File: src/rtl/alu_seq.sv
// alu_seq: registered RV32/RV64 ALU with valid/ready handshakes on both sides.
// Basic integer ops complete one cycle after accept. The optional M-extension
// unit (compile with ALU_MULDIV_EN defined) adds an iterative radix-2
// multiply / restoring divide whose result is valid XLEN+2 cycles after accept.
// Without ALU_MULDIV_EN, any fn[4]=1 request completes in one cycle as illegal.
module alu_seq #(
  parameter int XLEN    = 32,
  parameter int SHAMT_W = 5
) (
  input  logic            clk,
  input  logic            rst,
  input  logic            in_valid,
  output logic            in_ready,
  input  logic [4:0]      fn,
  input  logic [XLEN-1:0] x,
  input  logic [XLEN-1:0] y,
  output logic            out_valid,
  input  logic            out_ready,
  output logic [XLEN-1:0] out,
  output logic            zero,
  output logic            illegal
);

  typedef enum logic [1:0] {IDLE, BUSY, DONE} state_t;

  state_t            state_q;
  logic              out_valid_q;
  logic [XLEN-1:0]   out_q;
  logic              zero_q;
  logic              illegal_q;

  logic              accept;
  logic              start_md;
  logic              ill_d;
  logic [XLEN-1:0]   res_d;
  logic [SHAMT_W-1:0] shamt;
  logic signed [XLEN-1:0] x_s;
  logic signed [XLEN-1:0] y_s;

  // Conditional two's-complement negate, used for magnitude and sign fix-up.
  function automatic logic [XLEN-1:0] neg_if(input logic n, input logic [XLEN-1:0] v);
    return n ? (~v + 1'b1) : v;
  endfunction

  function automatic logic [2*XLEN-1:0] neg_if_wide(input logic n, input logic [2*XLEN-1:0] v);
    return n ? (~v + 1'b1) : v;
  endfunction

  assign in_ready = (state_q == IDLE) || (state_q == DONE && out_ready);
  assign accept   = in_valid && in_ready;
  assign x_s      = x;
  assign y_s      = y;
  assign shamt    = y[SHAMT_W-1:0];

  // Single-cycle op decode and result; illegal requests yield zero.
  always_comb begin
    res_d    = '0;
    ill_d    = 1'b0;
    start_md = 1'b0;
    case (fn[2:0])
      3'd0:    res_d = fn[3] ? (x - y) : (x + y);
      3'd1:    res_d = x << shamt;
      3'd2:    res_d = {{(XLEN-1){1'b0}}, (x_s < y_s)};
      3'd3:    res_d = {{(XLEN-1){1'b0}}, (x < y)};
      3'd4:    res_d = x ^ y;
      3'd5:    res_d = fn[3] ? $unsigned(x_s >>> shamt) : (x >> shamt);
      3'd6:    res_d = x | y;
      default: res_d = x & y;
    endcase
    if (fn[3] && fn[2:0] != 3'd0 && fn[2:0] != 3'd5) ill_d = 1'b1;
    if (fn[4]) begin
`ifdef ALU_MULDIV_EN
      start_md = !fn[3];
      ill_d    = fn[3];
`else
      ill_d    = 1'b1;
`endif
    end
    if (ill_d) res_d = '0;
  end

`ifdef ALU_MULDIV_EN
  localparam int CNT_W = $clog2(XLEN + 1);
  localparam logic [CNT_W-1:0] CNT_LAST = CNT_W'(XLEN);

  logic [CNT_W-1:0]   cnt_q;
  logic [2:0]         f3_q;
  logic [XLEN-1:0]    xin_q;
  logic [XLEN-1:0]    a_q;
  logic               y0_q;
  logic               neg_q;
  logic               negr_q;
  logic [2*XLEN-1:0]  p_q;
  logic [2*XLEN-1:0]  step_d;
  logic [2*XLEN-1:0]  prod_fix;
  logic [XLEN:0]      msum;
  logic [XLEN:0]      rs;
  logic [XLEN:0]      diff;
  logic               x_neg;
  logic               y_neg;
  logic               md_done;
  logic [XLEN-1:0]    md_res;

  // Operand signedness per funct3: MUL/MULH/DIV/REM signed both, MULHSU signs x only.
  always_comb begin
    x_neg = x[XLEN-1] && (fn[2:0] != 3'd3) && (fn[2:0] != 3'd5) && (fn[2:0] != 3'd7);
    y_neg = y[XLEN-1] && (fn[2:0] == 3'd0 || fn[2:0] == 3'd1 ||
                          fn[2:0] == 3'd4 || fn[2:0] == 3'd6);
  end

  // One iteration: p_q holds {acc, multiplier} for mul, {remainder, dividend/quotient} for div.
  always_comb begin
    msum = {1'b0, p_q[2*XLEN-1:XLEN]} + (p_q[0] ? {1'b0, a_q} : '0);
    rs   = p_q[2*XLEN-1:XLEN-1];
    diff = rs - {1'b0, a_q};
    if (f3_q[2]) step_d = {(diff[XLEN] ? rs[XLEN-1:0] : diff[XLEN-1:0]), p_q[XLEN-2:0], ~diff[XLEN]};
    else         step_d = {msum, p_q[XLEN-1:1]};
  end

  // Final sign fix-up and divide corner cases.
  always_comb begin
    prod_fix = neg_if_wide(neg_q, p_q);
    case (f3_q)
      3'd0:    md_res = prod_fix[XLEN-1:0];
      3'd1,
      3'd2,
      3'd3:    md_res = prod_fix[2*XLEN-1:XLEN];
      3'd4:    md_res = y0_q ? '1 : neg_if(neg_q, p_q[XLEN-1:0]);
      3'd5:    md_res = y0_q ? '1 : p_q[XLEN-1:0];
      3'd6:    md_res = y0_q ? xin_q : neg_if(negr_q, p_q[2*XLEN-1:XLEN]);
      default: md_res = y0_q ? xin_q : p_q[2*XLEN-1:XLEN];
    endcase
  end

  assign md_done = (state_q == BUSY) && (cnt_q == CNT_LAST);

  // Iteration counter: XLEN steps then one fix-up cycle.
  always_ff @(posedge clk) begin
    if (rst)                      cnt_q <= '0;
    else if (accept && start_md)  cnt_q <= '0;
    else if (state_q == BUSY)     cnt_q <= cnt_q + 1'b1;
  end

  // Mul/div datapath: load magnitudes on accept, then shift one bit per cycle.
  always_ff @(posedge clk) begin
    if (accept && start_md) begin
      f3_q   <= fn[2:0];
      xin_q  <= x;
      y0_q   <= (y == '0);
      a_q    <= neg_if(y_neg, y);
      p_q    <= {{XLEN{1'b0}}, neg_if(x_neg, x)};
      neg_q  <= x_neg ^ y_neg;
      negr_q <= x_neg;
    end else if (state_q == BUSY && cnt_q != CNT_LAST) begin
      p_q    <= step_d;
    end
  end
`endif

  // Control FSM with registered result outputs, held until the consumer takes them.
  always_ff @(posedge clk) begin
    if (rst) begin
      state_q     <= IDLE;
      out_valid_q <= 1'b0;
      out_q       <= '0;
      zero_q      <= 1'b1;
      illegal_q   <= 1'b0;
    end else begin
      case (state_q)
        IDLE, DONE: begin
          if (accept) begin
            if (start_md) begin
              state_q     <= BUSY;
              out_valid_q <= 1'b0;
            end else begin
              state_q     <= DONE;
              out_valid_q <= 1'b1;
              out_q       <= res_d;
              zero_q      <= (res_d == '0);
              illegal_q   <= ill_d;
            end
          end else if (state_q == DONE && out_ready) begin
            state_q     <= IDLE;
            out_valid_q <= 1'b0;
          end
        end
        BUSY: begin
`ifdef ALU_MULDIV_EN
          if (md_done) begin
            state_q     <= DONE;
            out_valid_q <= 1'b1;
            out_q       <= md_res;
            zero_q      <= (md_res == '0);
            illegal_q   <= 1'b0;
          end
`else
          state_q <= IDLE;
`endif
        end
        default: state_q <= IDLE;
      endcase
    end
  end

  assign out_valid = out_valid_q;
  assign out       = out_q;
  assign zero      = zero_q;
  assign illegal   = illegal_q;

endmodule

File: config.mk
export PLATFORM = ihp-sg13g2
export DESIGN_NAME = alu_seq
export DESIGN_NICKNAME = d
export VERILOG_FILES = /design/src/rtl/alu_seq.sv
export SDC_FILE = /design/constraint.sdc
export NUM_CORES = 1
export LEC_CHECK = 0
export BUFFER_PORTS_ARGS = -buffer_cell sg13g2_buf_2
export CORE_UTILIZATION = 50
export CTS_CLUSTER_SIZE = 6
export DETAILED_ROUTE_END_ITERATION = 12
export HOLD_SLACK_MARGIN = 0.12
export PLACE_DENSITY = 0.77
export SYNTH_ARGS = -nofsm -noshare
export SYNTH_HDL_FRONTEND = slang
export SYNTH_SLANG_ARGS = --single-unit
File: constraint.sdc
create_clock -name clk -period 6.4 [get_ports clk]
set_input_delay 0 -clock clk [delete_from_list [all_inputs] [get_ports clk]]
set_output_delay 0 -clock clk [all_outputs]
set_load 0.03 [all_outputs]
# After elaboration in Yosys (flattened, before gate mapping)
# Cells that the tools add are included.
word_totals:
  register_bits: 36
  inputBits: 73
  out_inout_bits: 36
  wordCells: 47
op_classes:
  add_sub_neg: 2
  magnitude_cmp: 2
  n_eq_ne: 7
  n_shift: 3
  muxes: 10
  bitwise: 4
  reduce_logical: 14
op_table:
  columns: ["op", "n"]
  rows:
  - ["$pmux 32 s7", 1]
  - ["$mux 32", 3]
  - ["$lt 32x32->1", 2]
  - ["$add 32x32->32", 1]
  - ["$and 32x32->32", 1]
  - ["$logic_not 32->1", 1]
  - ["$or 32x32->32", 1]
  - ["$shl 32x5->32", 1]
  - ["$shr 32x5->32", 1]
  - ["$sshr 32x5->32", 1]
  - ["$sub 32x32->32", 1]
  - ["$xor 32x32->32", 1]
  - ["$eq 3x3->1 const B", 3]
  - ["$eq 3x2->1 const B", 2]
  - ["$logic_and 1x1->1", 4]
  - ["$mux 1", 4]
  - ["$mux 2", 2]
  - ["$reduce_and 2->1", 2]
  - ["$reduce_or 2->1", 2]
  - ["$eq 3x1->1 const B", 1]
  - ["$logic_not 3->1", 1]
  - ["$ne 3x3->1 const B", 1]
  - ["$reduce_bool 3->1", 1]
  - ["$logic_not 2->1", 1]
  - ["3 further kinds", 3]

# Longest topological paths before layout
# Gate-level depths: netlist (run 1).
logic_depth:
  depth_word: 7
  ltp_mapped: 20

# Least setup slack after synthesis (run 1)
# OpenSTA, ideal clock, no wires.
synth_timing:
  kind: "input to register"
  from: "input y[0]"
  to: "register zero_q, in the netlist zero"
  setup_ns: 0.129
  arrival_ns: 2.004
  path_slack_ns: 4.268
  stages: 16
  n_path_buf: 3
  cell_sequence: "buf_4 buf_8 buf_2 mux2_1 mux4_1 a22oi_1 nand4_1 nor4_1 a21oi_1 nor4_1 nand4_1 or3_1 nor4_1 and4_1 nand4_1 o21ai_1"
synth_between:
  elab_chain_len: 5
synth_rtl:
  columns: ["element", "line", "source"]
  rows:
  - ["start, declared", "16", "input logic [XLEN-1:0] y,"]
  - ["$add 32x32->32, or another cell as far along", "61", "3'd0: res_d = fn[3] ? (x - y) : (x + y);"]
  - ["$mux 32, on equally long branches", "61, 66", null]
  - ["$pmux 32 s7 (*)", "60", "case (fn[2:0])"]
  - ["$mux 32 (*)", "79", "if (ill_d) res_d = '0;"]
  - ["$logic_not 32->1 (*)", "179", "zero_q <= (res_d == '0);"]
  - ["end signal, assigned", "179", null]
  - ["end, declared", "29", "logic zero_q;"]
# Every way passes the cells marked *; elsewhere a longest branch is shown, timed or not.
# A chain may end at the register's enable or synchronous reset.

# Final worst setup path (run 1)
# Same ends and word-level chain as after synthesis.

==> reports/results.txt, run 1 <==
status - completed
hold wc startpoint - fn[4]
Core ar. - 0.0392 mm^2
post-synth top area cell - mux4_1
Die W - 235 um
max cap viols - 0
Wirelength per Cell - 33.0 um
Die H - 235 um
Clock Skew - 3.00 ps
Setup WS pre-CTS - 3030 ps
Fmax - 303 MHz
vias in the first global route - 13000
Cell Rows - 52
CTS buffer count - 9
Filler Cell Count - 2488
Final Max Slew Viols - 0
nets - 1897
Slew Limit Headroom - 0.694
First DRT Iteration DRCs - 1448
H-tree levels - 3
Slew @ Worst Pin - 767 ps
Worst Hold Class - in2reg
worst skew pair latency - 170 ps
starting density of the core - 0.511
Util after Layout - 0.523
GPL Wtd Cong - 0.720
FF-to-FF End - zero
hold path depth - 5
clk buf depth - 2
layout cell share with drive strength beyond 1 - 0.0679
via count - 13800
initial antenna violation count - 0
fin worst setup slack - 3100 ps
Yosys cell types - 36
CTS clk-pin slew, worst paths - 30 ps
die area - 0.0554 mm^2
Setup crit end kind - flop
synthesis-stage register bit count - 35
HPWL Detailed - 50600 um
period utilisation layout - 0.515
# IOs - 109
Yosys Warn Count - 1
Peak VDD IR - 1.77 mV
DRC violations left - 0
Worst Path Max Fanout - 8
Pre-antenna DRT Iters - 5
unrepaired setup endpoints after global routing - false
gr ovfl total - 0
Worst Hold Endpoint - out[4]
Num Clock Sinks - 35
CTS tree - built
Synth Instances - 1723
Yosys top cell area share - 0.108
Period minus WS final - 3300 ps
Final Setup Violations - 0
R2R cell count - 12
ys flop type - dfrbpq_1
final wirelength - 60300 um
crit path launch type - input port
IO Port Bufs - 108
Mapped Area - 0.0201 mm^2
n_taps - 0
Data arrival, critical path - 3340 ps
register area - 0.00171 mm^2
largest net degree at the start of global routing - 9
Leak - 1230 nW
PD cells - 52.1 mW/mm^2
reg2reg setup slack - 4370 ps
antenna-violating nets left - 0
first-pass GRT wire length - 89700 um
r2r startpoint - state_q[1]
Area Overhead vs Synth - 2.38%
vias per cell - 7.55
crit path kind - in2reg
pins over their fanout limit - 0
TNS Setup - 0 ps
Final Hold Viols - 0
CTS root buf - buf_8
Avg Inst Size Synth - 11.6 um^2
post-synthesis sequential area ratio - 0.0855
total track usage - 0.139
area of the multi-input gates - 0.0155 mm^2
hold slack - 230 ps
required time worst endpoint - 6440 ps
Synth area leaders - mux4_1 (11%), dfrbpq_1 (8.6%), o21ai_1 (8.4%), mux2_1 (8.0%), nor2_1 (5.8%)
n_diodes - 0
==> worst max-delay path by stage <==
stage | start | end | slack [ps] | cells past startpoint
finish | y[0] | zero | 3100 | 18
global route | y[0] | zero | 2880 | 18
CTS | y[0] | zero | 3200 | 18
detailed placement | y[0] | zero | 3030 | 18
global placement | y[0] | zero | 3080 | 18
floorplan | y[0] | zero | 4270 | 16
==> routing by layer <==
| metal | up-vias | part of all wire | wire length [um] | track usage |
|---|---|---|---|---|
| Metal1 | 6363 | - | - | - |
| Metal5 | - | 0.0090 | 545 | 0.00228 |
| Metal4 | 62 | 0.12 | 7270 | 0.0228 |
| Metal2 | 6382 | 0.41 | 24500 | 0.312 |
| Metal3 | 993 | 0.46 | 27900 | 0.228 |
==> flip-flops by register name (all words and copies together) (netlist names) <==
signal	cells
state_q	1
out	32
zero	1
illegal	1
==> worst max-delay path: stages <==
cell     delay [ps]
buf_2           110
buf_1           250
buf_1           290
buf_1           260
buf_1           290
mux4_1          350
mux2_1          140
a22oi_1          80
nand4_1         170
nor4_1          190
a21oi_1         130
nor4_1          190
nand4_1         120
or3_1           170
nor4_1          180
and4_1          200
nand4_1         120
o21ai_1          90
==> what timing repair did <==
action / 4_1_cts / 5_1_grt
hold endpoints to repair: 5 / 0
setup buffers: 0 / 0
hold buffers: 3 / 0
resized for setup: 0 / 0
==> power by group <==
group	switching (mW)	internal, mW
Combinational	0.363	0.227
Clock	0.0591	0.105
Sequential	0.00415	0.310
Total	0.426	0.642
==> final cells by class <==
class / instances / share of cell area
multi-input cells: 1377 / 0.757
repair buffers: 312 / 0.121
flip-flops and latches: 35 / 0.0835
inverters: 54 / 0.0144
tie cells: 35 / 0.0124
clock buffers: 9 / 0.0103
clock inverters: 5 / 0.00133
==> cells by family after synthesis <==
kind of cell / after synthesis / share of synthesized area
AOI/OAI and AO/OA: 471 / 0.242
DFF: 35 / 0.0855
other: 1 / 0.000362
muxes: 145 / 0.188
buffers and inverters: 310 / 0.139
xor gates and xnor gates: 43 / 0.0311
and+or+nand+nor: 718 / 0.314
==> cells in the final DEF, fill, tap and decap left out, types with 2 or more instances in the layout <==
master           n
a221oi_1        61
xor2_1          12
a21o_1          38
nand2_1        150
nand4_1         26
buf_8            9
and3_1          20
buf_2          108
buf_1          201
mux4_1          57
and4_1           8
or3_1           10
nand2b_1        50
dlygate4sd3_1    3
or4_1            6
nor4_2           3
nor4_1          18
nor2_2           2
o21ai_1        186
or2_1           29
nor3_1          52
mux2_1          88
a21oi_1        128
nand3_1         85
xnor2_1         31
dfrbpq_1        35
nor2_1         161
nor2b_1         38
inv_1           58
tiehi           35
and2_1          49
nand3b_1        11
a22oi_1         57
==> stage by stage <==
step / cell area, um^2 / cells / total power, mW
3_3_place_gp: 20200 / 1810 / 0.870
2_1_floorplan: 20300 / 1757 / 0.755
5_1_grt: 20500 / 1827 / 1.11
3_5_place_dp: 20200 / 1810 / 0.879
4_1_cts: 20500 / 1827 / 1.05
6_report: 20500 / 1827 / 1.07
==> cell usage after synthesis, types with 2 or more instances <==
cell      count
a22oi_1      57
and3_1       20
nor2_1      161
mux4_1       57
nand3b_1     11
a221oi_1     61
nor2_2        2
a21oi_1     128
nor4_2        3
nand3_1      85
buf_4        28
nand4_1      26
nor3_1       52
mux2_1       88
nand2_1     150
buf_8         9
and4_1        8
nor4_1       18
buf_16        3
xor2_1       12
and2_1       49
xnor2_1      31
or2_1        29
or3_1        10
or4_1         6
buf_2        96
a21o_1       38
buf_1       120
inv_1        53
o21ai_1     186
nor2b_1      38
nand2b_1     50
dfrbpq_1     35
No activity file was read; power rests on OpenSTA's default activity.
==> inputs of run 2 (changes only) <==
PLACE_DENSITY = 0.8   (was 0.77)
clock period = 2.88 ns   (was 6.4 ns; I/O delays follow)
==> run 2 against run 1 <==
  * Cell count is 2.1% higher
  * Clock power is 120% higher
  * Clock skew is 0.72 ps lower
  * Via count is 1.5% higher
  * Sequential share of layout area is 0.15 points lower
  * Power is 120% higher
==> reports/results.txt, run 2 (same netlist as run 1, synthesis figures left out) <==
crit path launch type - input port
layout cell share with drive strength beyond 1 - 0.0809 (+0.0131)
Setup WS pre-CTS - 188 ps (-2840 ps)
Cell Rows - 52 (unchanged)
GPL Wtd Cong - 0.744 (+3.3%)
most frequent cells in the layout - buf_1 (213), o21ai_1 (186), nor2_1 (161)
Pint - 1.44 mW (+120%)
slowest CP cell - nand3b_1
n_taps - 0 (unchanged)
antenna-violating nets left - 0 (unchanged)
Setup crit end kind - flop
# IOs - 109 (unchanged)
required time worst endpoint - 2920 ps (-3520 ps)
Leak - 1220 nW (-0.49%)
CTS clk-pin slew, worst paths - 30 ps (about the same)
vias in the first global route - 13100 (+1.0%)
n_diodes - 0 (unchanged)
HPWL Detailed - 51900 um (+2.6%)
Final Setup Violations - 0 (unchanged)
PD cells - 115 mW/mm^2 (+120%)
gr ovfl total - 0 (unchanged)
crit path kind - in2reg
period utilisation layout - 0.907
Worst Hold Class - in2reg
fin worst setup slack - 268 ps (-2830 ps)
Net Sw Frac - 0.399 (about the same)
R2R cell count - 12 (unchanged)
nets - 1936 (+2.1%)
crit-path max cell delay - 380 ps (+30 ps)
via count - 14000 (+1.5%)
Worst Path Max Fanout - 8 (unchanged)
Util after Layout - 0.533 (+0.00957)
Pre-antenna DRT Iters - 5 (unchanged)
first-pass GRT wire length - 91200 um (+1.7%)
routed wl Metal4 - 8250 um (+13%)
CTS tree - built
TNS Setup - 0 ps (unchanged)
Final Max Slew Viols - 0 (unchanged)
First DRT Iteration DRCs - 1703 (+18%)
worst skew pair latency - 170 ps (about the same)
P_sw - 0.957 mW (+120%)
starting density of the core - 0.511 (unchanged)
Period minus WS final - 2610 ps
DRC violations left - 0 (unchanged)
Final Hold Viols - 0 (unchanged)
Peak VDD IR - 3.79 mV (+110%)
IO Port Bufs - 108 (unchanged)
routed length on Metal3 - 27900 um (about the same)
clk buf depth - 2 (unchanged)
critical-path cell list - buf_2, a22oi_1, o21ai_1, a221oi_1, nand3b_1, a21o_1, o21ai_1, a221oi_1, or3_1, mux2_1, a221oi_1, and3_1, nand4_1, o21ai_1
max reg flops - 32 (unchanged)
hold path depth - 5 (unchanged)
largest net degree at the start of global routing - 9 (unchanged)
combinational share of power - 0.555 (+0.003)
vias per cell - 7.51 (-0.62%)
CTS root buf - buf_8
initial antenna violation count - 0 (unchanged)
Area Overhead vs Synth - 4.25%
Slew @ Worst Pin - 598 ps (-169 ps)
pins over their fanout limit - 0 (unchanged)
status - completed
max cap viols - 0 (unchanged)
total track usage - 0.141 (+0.00241)
Reg power frac - 0.291 (-0.003)
cts repair resizes - 0 (unchanged)
Die H - 235 um (unchanged)
CTS buffer count - 9 (unchanged)
Core ar. - 0.0392 mm^2 (unchanged)
most common cell after layout, fill and taps aside - buf_1
Die W - 235 um (unchanged)
final wirelength - 61200 um (+1.5%)
Slew Limit Headroom - 0.761 (+0.0673)
wl on Metal2 - 24100 um (-1.9%)
Num Clock Sinks - 35 (unchanged)
H-tree levels - 3 (unchanged)
Fmax - 383 MHz
Clock Skew - 2.28 ps (-0.719 ps)
hold slack - 269 ps (+39.5 ps)
die area - 0.0554 mm^2 (unchanged)
Data arrival, critical path - 2650 ps (-690 ps)
unrepaired setup endpoints after global routing - false
Wirelength per Cell - 32.8 um (-0.60%)
power share of the clock group - 0.154 (about the same)
==> run 2: cell count changes in the layout (fill, tap and decap cells not counted) <==
cell / previous run / this run
buf_1: 201 / 213
buf_2: 108 / 132
buf_8: 9 / 12
==> run 2: what timing repair did <==
item | CTS | global route
hold endpoints to repair | 6 | 0
hold buffers | 3 | 0
setup buffers | 0 | 0
==> run 2: worst paths after layout <==
kind	endpoint	slack, ps	from
max	zero	270	x[5]
min	out[30]	270	y[30]
max reg2reg	zero	870	state_q[1]
min reg2reg	out[15]	310	out[15]
==> run 2: power by group through the flow <==
stage	clock network [mW]	registers, mW	logic (mW)
CTS	0.371	0.698	1.28
floorplan	0	0.724	0.954
detailed placement	0	0.703	1.28
finish	0.369	0.697	1.33
global route	0.393	0.699	1.41
global placement	0	0.702	1.25
==> run 2: per-layer routing <==
layer   track usage  part of all wire  vias to the layer above
Metal1            -                 -                     6447
Metal2        0.312              0.39                     6332
Metal5      0.00506             0.016                        -
Metal3        0.228              0.46                     1125
Metal4       0.0299              0.13                      103
==> run 2: critical path: cells and delay by family <==
| kind | cells | cell delay [ps] |
|---|---|---|
| AO/OA/AOI/OAI | 8 | 1570 |
| multiplexers | 1 | 130 |
| buffers and inverters | 1 | 100 |
| AND/OR/NAND/NOR | 4 | 850 |
==> run 2: layout make-up <==
class,instances,area [um^2]
inverters,54,296
multi-input cells,1377,15500
clock inverters,5,27.2
tie cells,35,254
flip-flops and latches,35,1710
fillers,2427,18300
clock buffers,9,212
repair buffers,351,2860
==> run 2: stage by stage <==
step           instance area, um^2  std cells  power, mW
6_report                     20900       1866       2.40
2_1_floorplan                20300       1757       1.68
4_1_cts                      20900       1866       2.35
3_3_place_gp                 20600       1849       1.95
5_1_grt                      20900       1866       2.50
3_5_place_dp                 20600       1849       1.98
==> inputs of run 3 (changes only) <==
ABC_AREA = 1   (was default)
PLACE_DENSITY = 0.81   (was 0.8)
==> run 3 against run 2 <==
  * Clock power is essentially flat
  * Wire length fell by 21%
  * Sequential power up 2%
  * Design area down 15%
  * Critical path depth grew 13
  * Power fell by 12%
  * Highest routed layer unchanged
==> reports/results.txt, run 3 <==
antenna-violating nets left - 0 (unchanged)
most common cell after layout, fill and taps aside - nand2_1
n_taps - 0 (unchanged)
post-synthesis xor/xnor area fraction - 0.00593 (-0.0252)
post-synthesis sequential area ratio - 0.100 (+0.0146)
Num Clock Sinks - 35 (unchanged)
Slew Limit Headroom - 0.741 (-0.0203)
Fmax - 379 MHz (-0.94%)
slowest CP cell - o21ai_1
top post-synthesis cells by count - nand2_1 (345), nand3_1 (213), a21oi_1 (186)
CTS root buf - buf_8
first-pass GRT wire length - 74500 um (-18%)
Synth Instances - 1759 (+2.1%)
Final Max Slew Viols - 0 (unchanged)
IO Port Bufs - 108 (unchanged)
Setup crit end kind - flop
final wirelength - 48400 um (-21%)
Yosys top cell area share - 0.146 (+0.0379)
Yosys cell types - 37 (+2.8%)
postcts setup bufs - 0 (unchanged)
most frequent cells in the layout - nand2_1 (345), nand3_1 (213), a21oi_1 (186)
CTS buffer count - 9 (unchanged)
vias in the first global route - 11700 (-11%)
largest net degree at the start of global routing - 9 (unchanged)
CTS tree - built
Die H - 220 um (-6.4%)
Die W - 220 um (-6.4%)
Cell Rows - 48 (-7.7%)
Pre-antenna DRT Iters - 7 (+2)
HPWL Detailed - 42100 um (-19%)
largest family of logic cells by synthesized area - simple AND/OR/NAND/NOR gates
worst skew pair latency - 170 ps (about the same)
Cells after DPL - 1900 (+2.8%)
Worst Hold Class - in2reg
total track usage - 0.130 (-0.0110)
Yosys Warn Count - 1 (unchanged)
max reg flops - 32 (unchanged)
fin worst setup slack - 243 ps (-24.7 ps)
layout cell share with drive strength beyond 1 - 0.161 (+0.0804)
DRC violations left - 0 (unchanged)
compound-cell area share of the yosys netlist - 0.216 (-0.0254)
Area Overhead vs Synth - 3.71%
Synth area leaders - nand2_1 (15%), nand3_1 (11%), dfrbpq_1 (10%), a21oi_1 (9.9%), nor2_1 (7.8%)
unrepaired setup endpoints after global routing - false
Wirelength per Cell - 25.3 um (-23%)
starting density of the core - 0.511 (about the same)
pins over their fanout limit - 0 (unchanged)
crit path kind - in2reg
max cap viols - 0 (unchanged)
nets - 1986 (+2.6%)
post-synth top area cell - nand2_1
die area - 0.0484 mm^2 (-12%)
mux share of post-synthesis cell area - 0.0117 (-0.176)
# IOs - 109 (unchanged)
CTS clk-pin slew, worst paths - 30 ps (about the same)
TNS Setup - 0 ps (unchanged)
status - completed
initial antenna violation count - 0 (unchanged)
gr ovfl total - 0 (unchanged)
PD cells - 118 mW/mm^2 (+3.2%)
Mapped Area - 0.0171 mm^2 (-15%)
Avg Inst Size Synth - 9.74 um^2 (-16%)
Data arrival, critical path - 2690 ps (+40 ps)
ys flop type - dfrbpq_1
required time worst endpoint - 2930 ps (about the same)
Final Setup Violations - 0 (unchanged)
vias per cell - 6.48 (-14%)
Core ar. - 0.0335 mm^2 (-15%)
Clock Skew - 1.66 ps (-0.621 ps)
top-count cell post-synth - nand2_1
Setup WS pre-CTS - 136 ps (-52.8 ps)
Peak VDD IR - 9.42 mV (+150%)
Leak - 1040 nW (-15%)
crit-path max cell delay - 190 ps (-190 ps)
period utilisation layout - 0.916 (+0.00857)
Most common cell on crit path - nand3_1
crit path launch type - input port
H-tree levels - 3 (unchanged)
non-filler instance count after layout - 1916 (+2.7%)
synthesis-stage register bit count - 35 (unchanged)
clk buf depth - 2 (unchanged)
First DRT Iteration DRCs - 1353 (-21%)
Final Hold Viols - 0 (unchanged)
Period minus WS final - 2640 ps (+24.7 ps)
area share of and/or/nand/nor cells after synthesis - 0.488 (+0.174)
GPL Wtd Cong - 0.652 (-12%)
via count - 12400 (-11%)
Worst Path Max Fanout - 7 (-1)
n_diodes - 0 (unchanged)
Slew @ Worst Pin - 649 ps (+50.9 ps)
-- run 3: repair_timing --
item,4_1_cts,5_1_grt
resized for setup,0,0
hold buffers,2,0
endpoints found under the hold margin,3,0
-- run 3: area by class of cell --
cell class / instances / area (um^2)
flip-flops and latches: 35 / 1710
inverters: 202 / 1200
repair buffers: 239 / 2000
clock inverters: 5 / 27.2
clock buffers: 9 / 212
tie cells: 35 / 254
fillers: 2168 / 15800
multi-input cells: 1391 / 12400
-- run 3: metal layers --
| layer | GRT usage | routed length, um | up-vias |
|---|---|---|---|
| Metal1 | - | - | 6029 |
| Metal2 | 0.298 | 19900 | 5504 |
| Metal3 | 0.218 | 22600 | 832 |
| Metal4 | 0.0119 | 5520 | 46 |
| Metal5 | 0.00116 | 357 | - |
-- run 3: power by group --
group	internal, mW	total, mW	switching, mW
Combinational	0.331	1.03	0.696
Sequential	0.698	0.710	0.0116
Clock	0.234	0.368	0.134
Total	1.26	2.11	0.841
-- run 3: kinds of logic (layout without fill, tap and decap cells) --
family,Yosys count,in the layout
AND/OR/NAND/NOR,987,987
buffers and inverters,332,455
multiplexers,11,11
XOR/XNOR,7,7
other,1,35
flip-flops,35,35
AO/OA/AOI/OAI,386,386
-- run 3: path summary, 6_finish.rpt --
kind                            cells past startpoint  startpoint  slack, ps      end
worst max-delay path                               27        y[1]        240     zero
worst min-delay path                                5    in_valid        200  out[29]
worst max register to register                     27  state_q[1]        340     zero
worst min register to register                      2     illegal        320  illegal
-- run 3: worst max-delay path, delay by kind of cell --
family	cells	cell delay [ps]
and+or+nand+nor	22	2010
buffers and inverters	3	410
AOI/OAI and AO/OA	2	290
-- run 3: stage by stage --
| stage | hold WS, ps | total power, mW | utilization | area, um^2 |
|---|---|---|---|---|
| after floorplan | 124 | 1.47 | - | 17400 |
| after detailed placement | 156 | 1.70 | 0.522 | 17500 |
| after global routing | 209 | 2.22 | 0.530 | 17800 |
| after global placement | 146 | 1.68 | 0.522 | 17500 |
| final | 197 | 2.11 | 0.530 | 17800 |
| after CTS | 190 | 2.08 | 0.530 | 17800 |
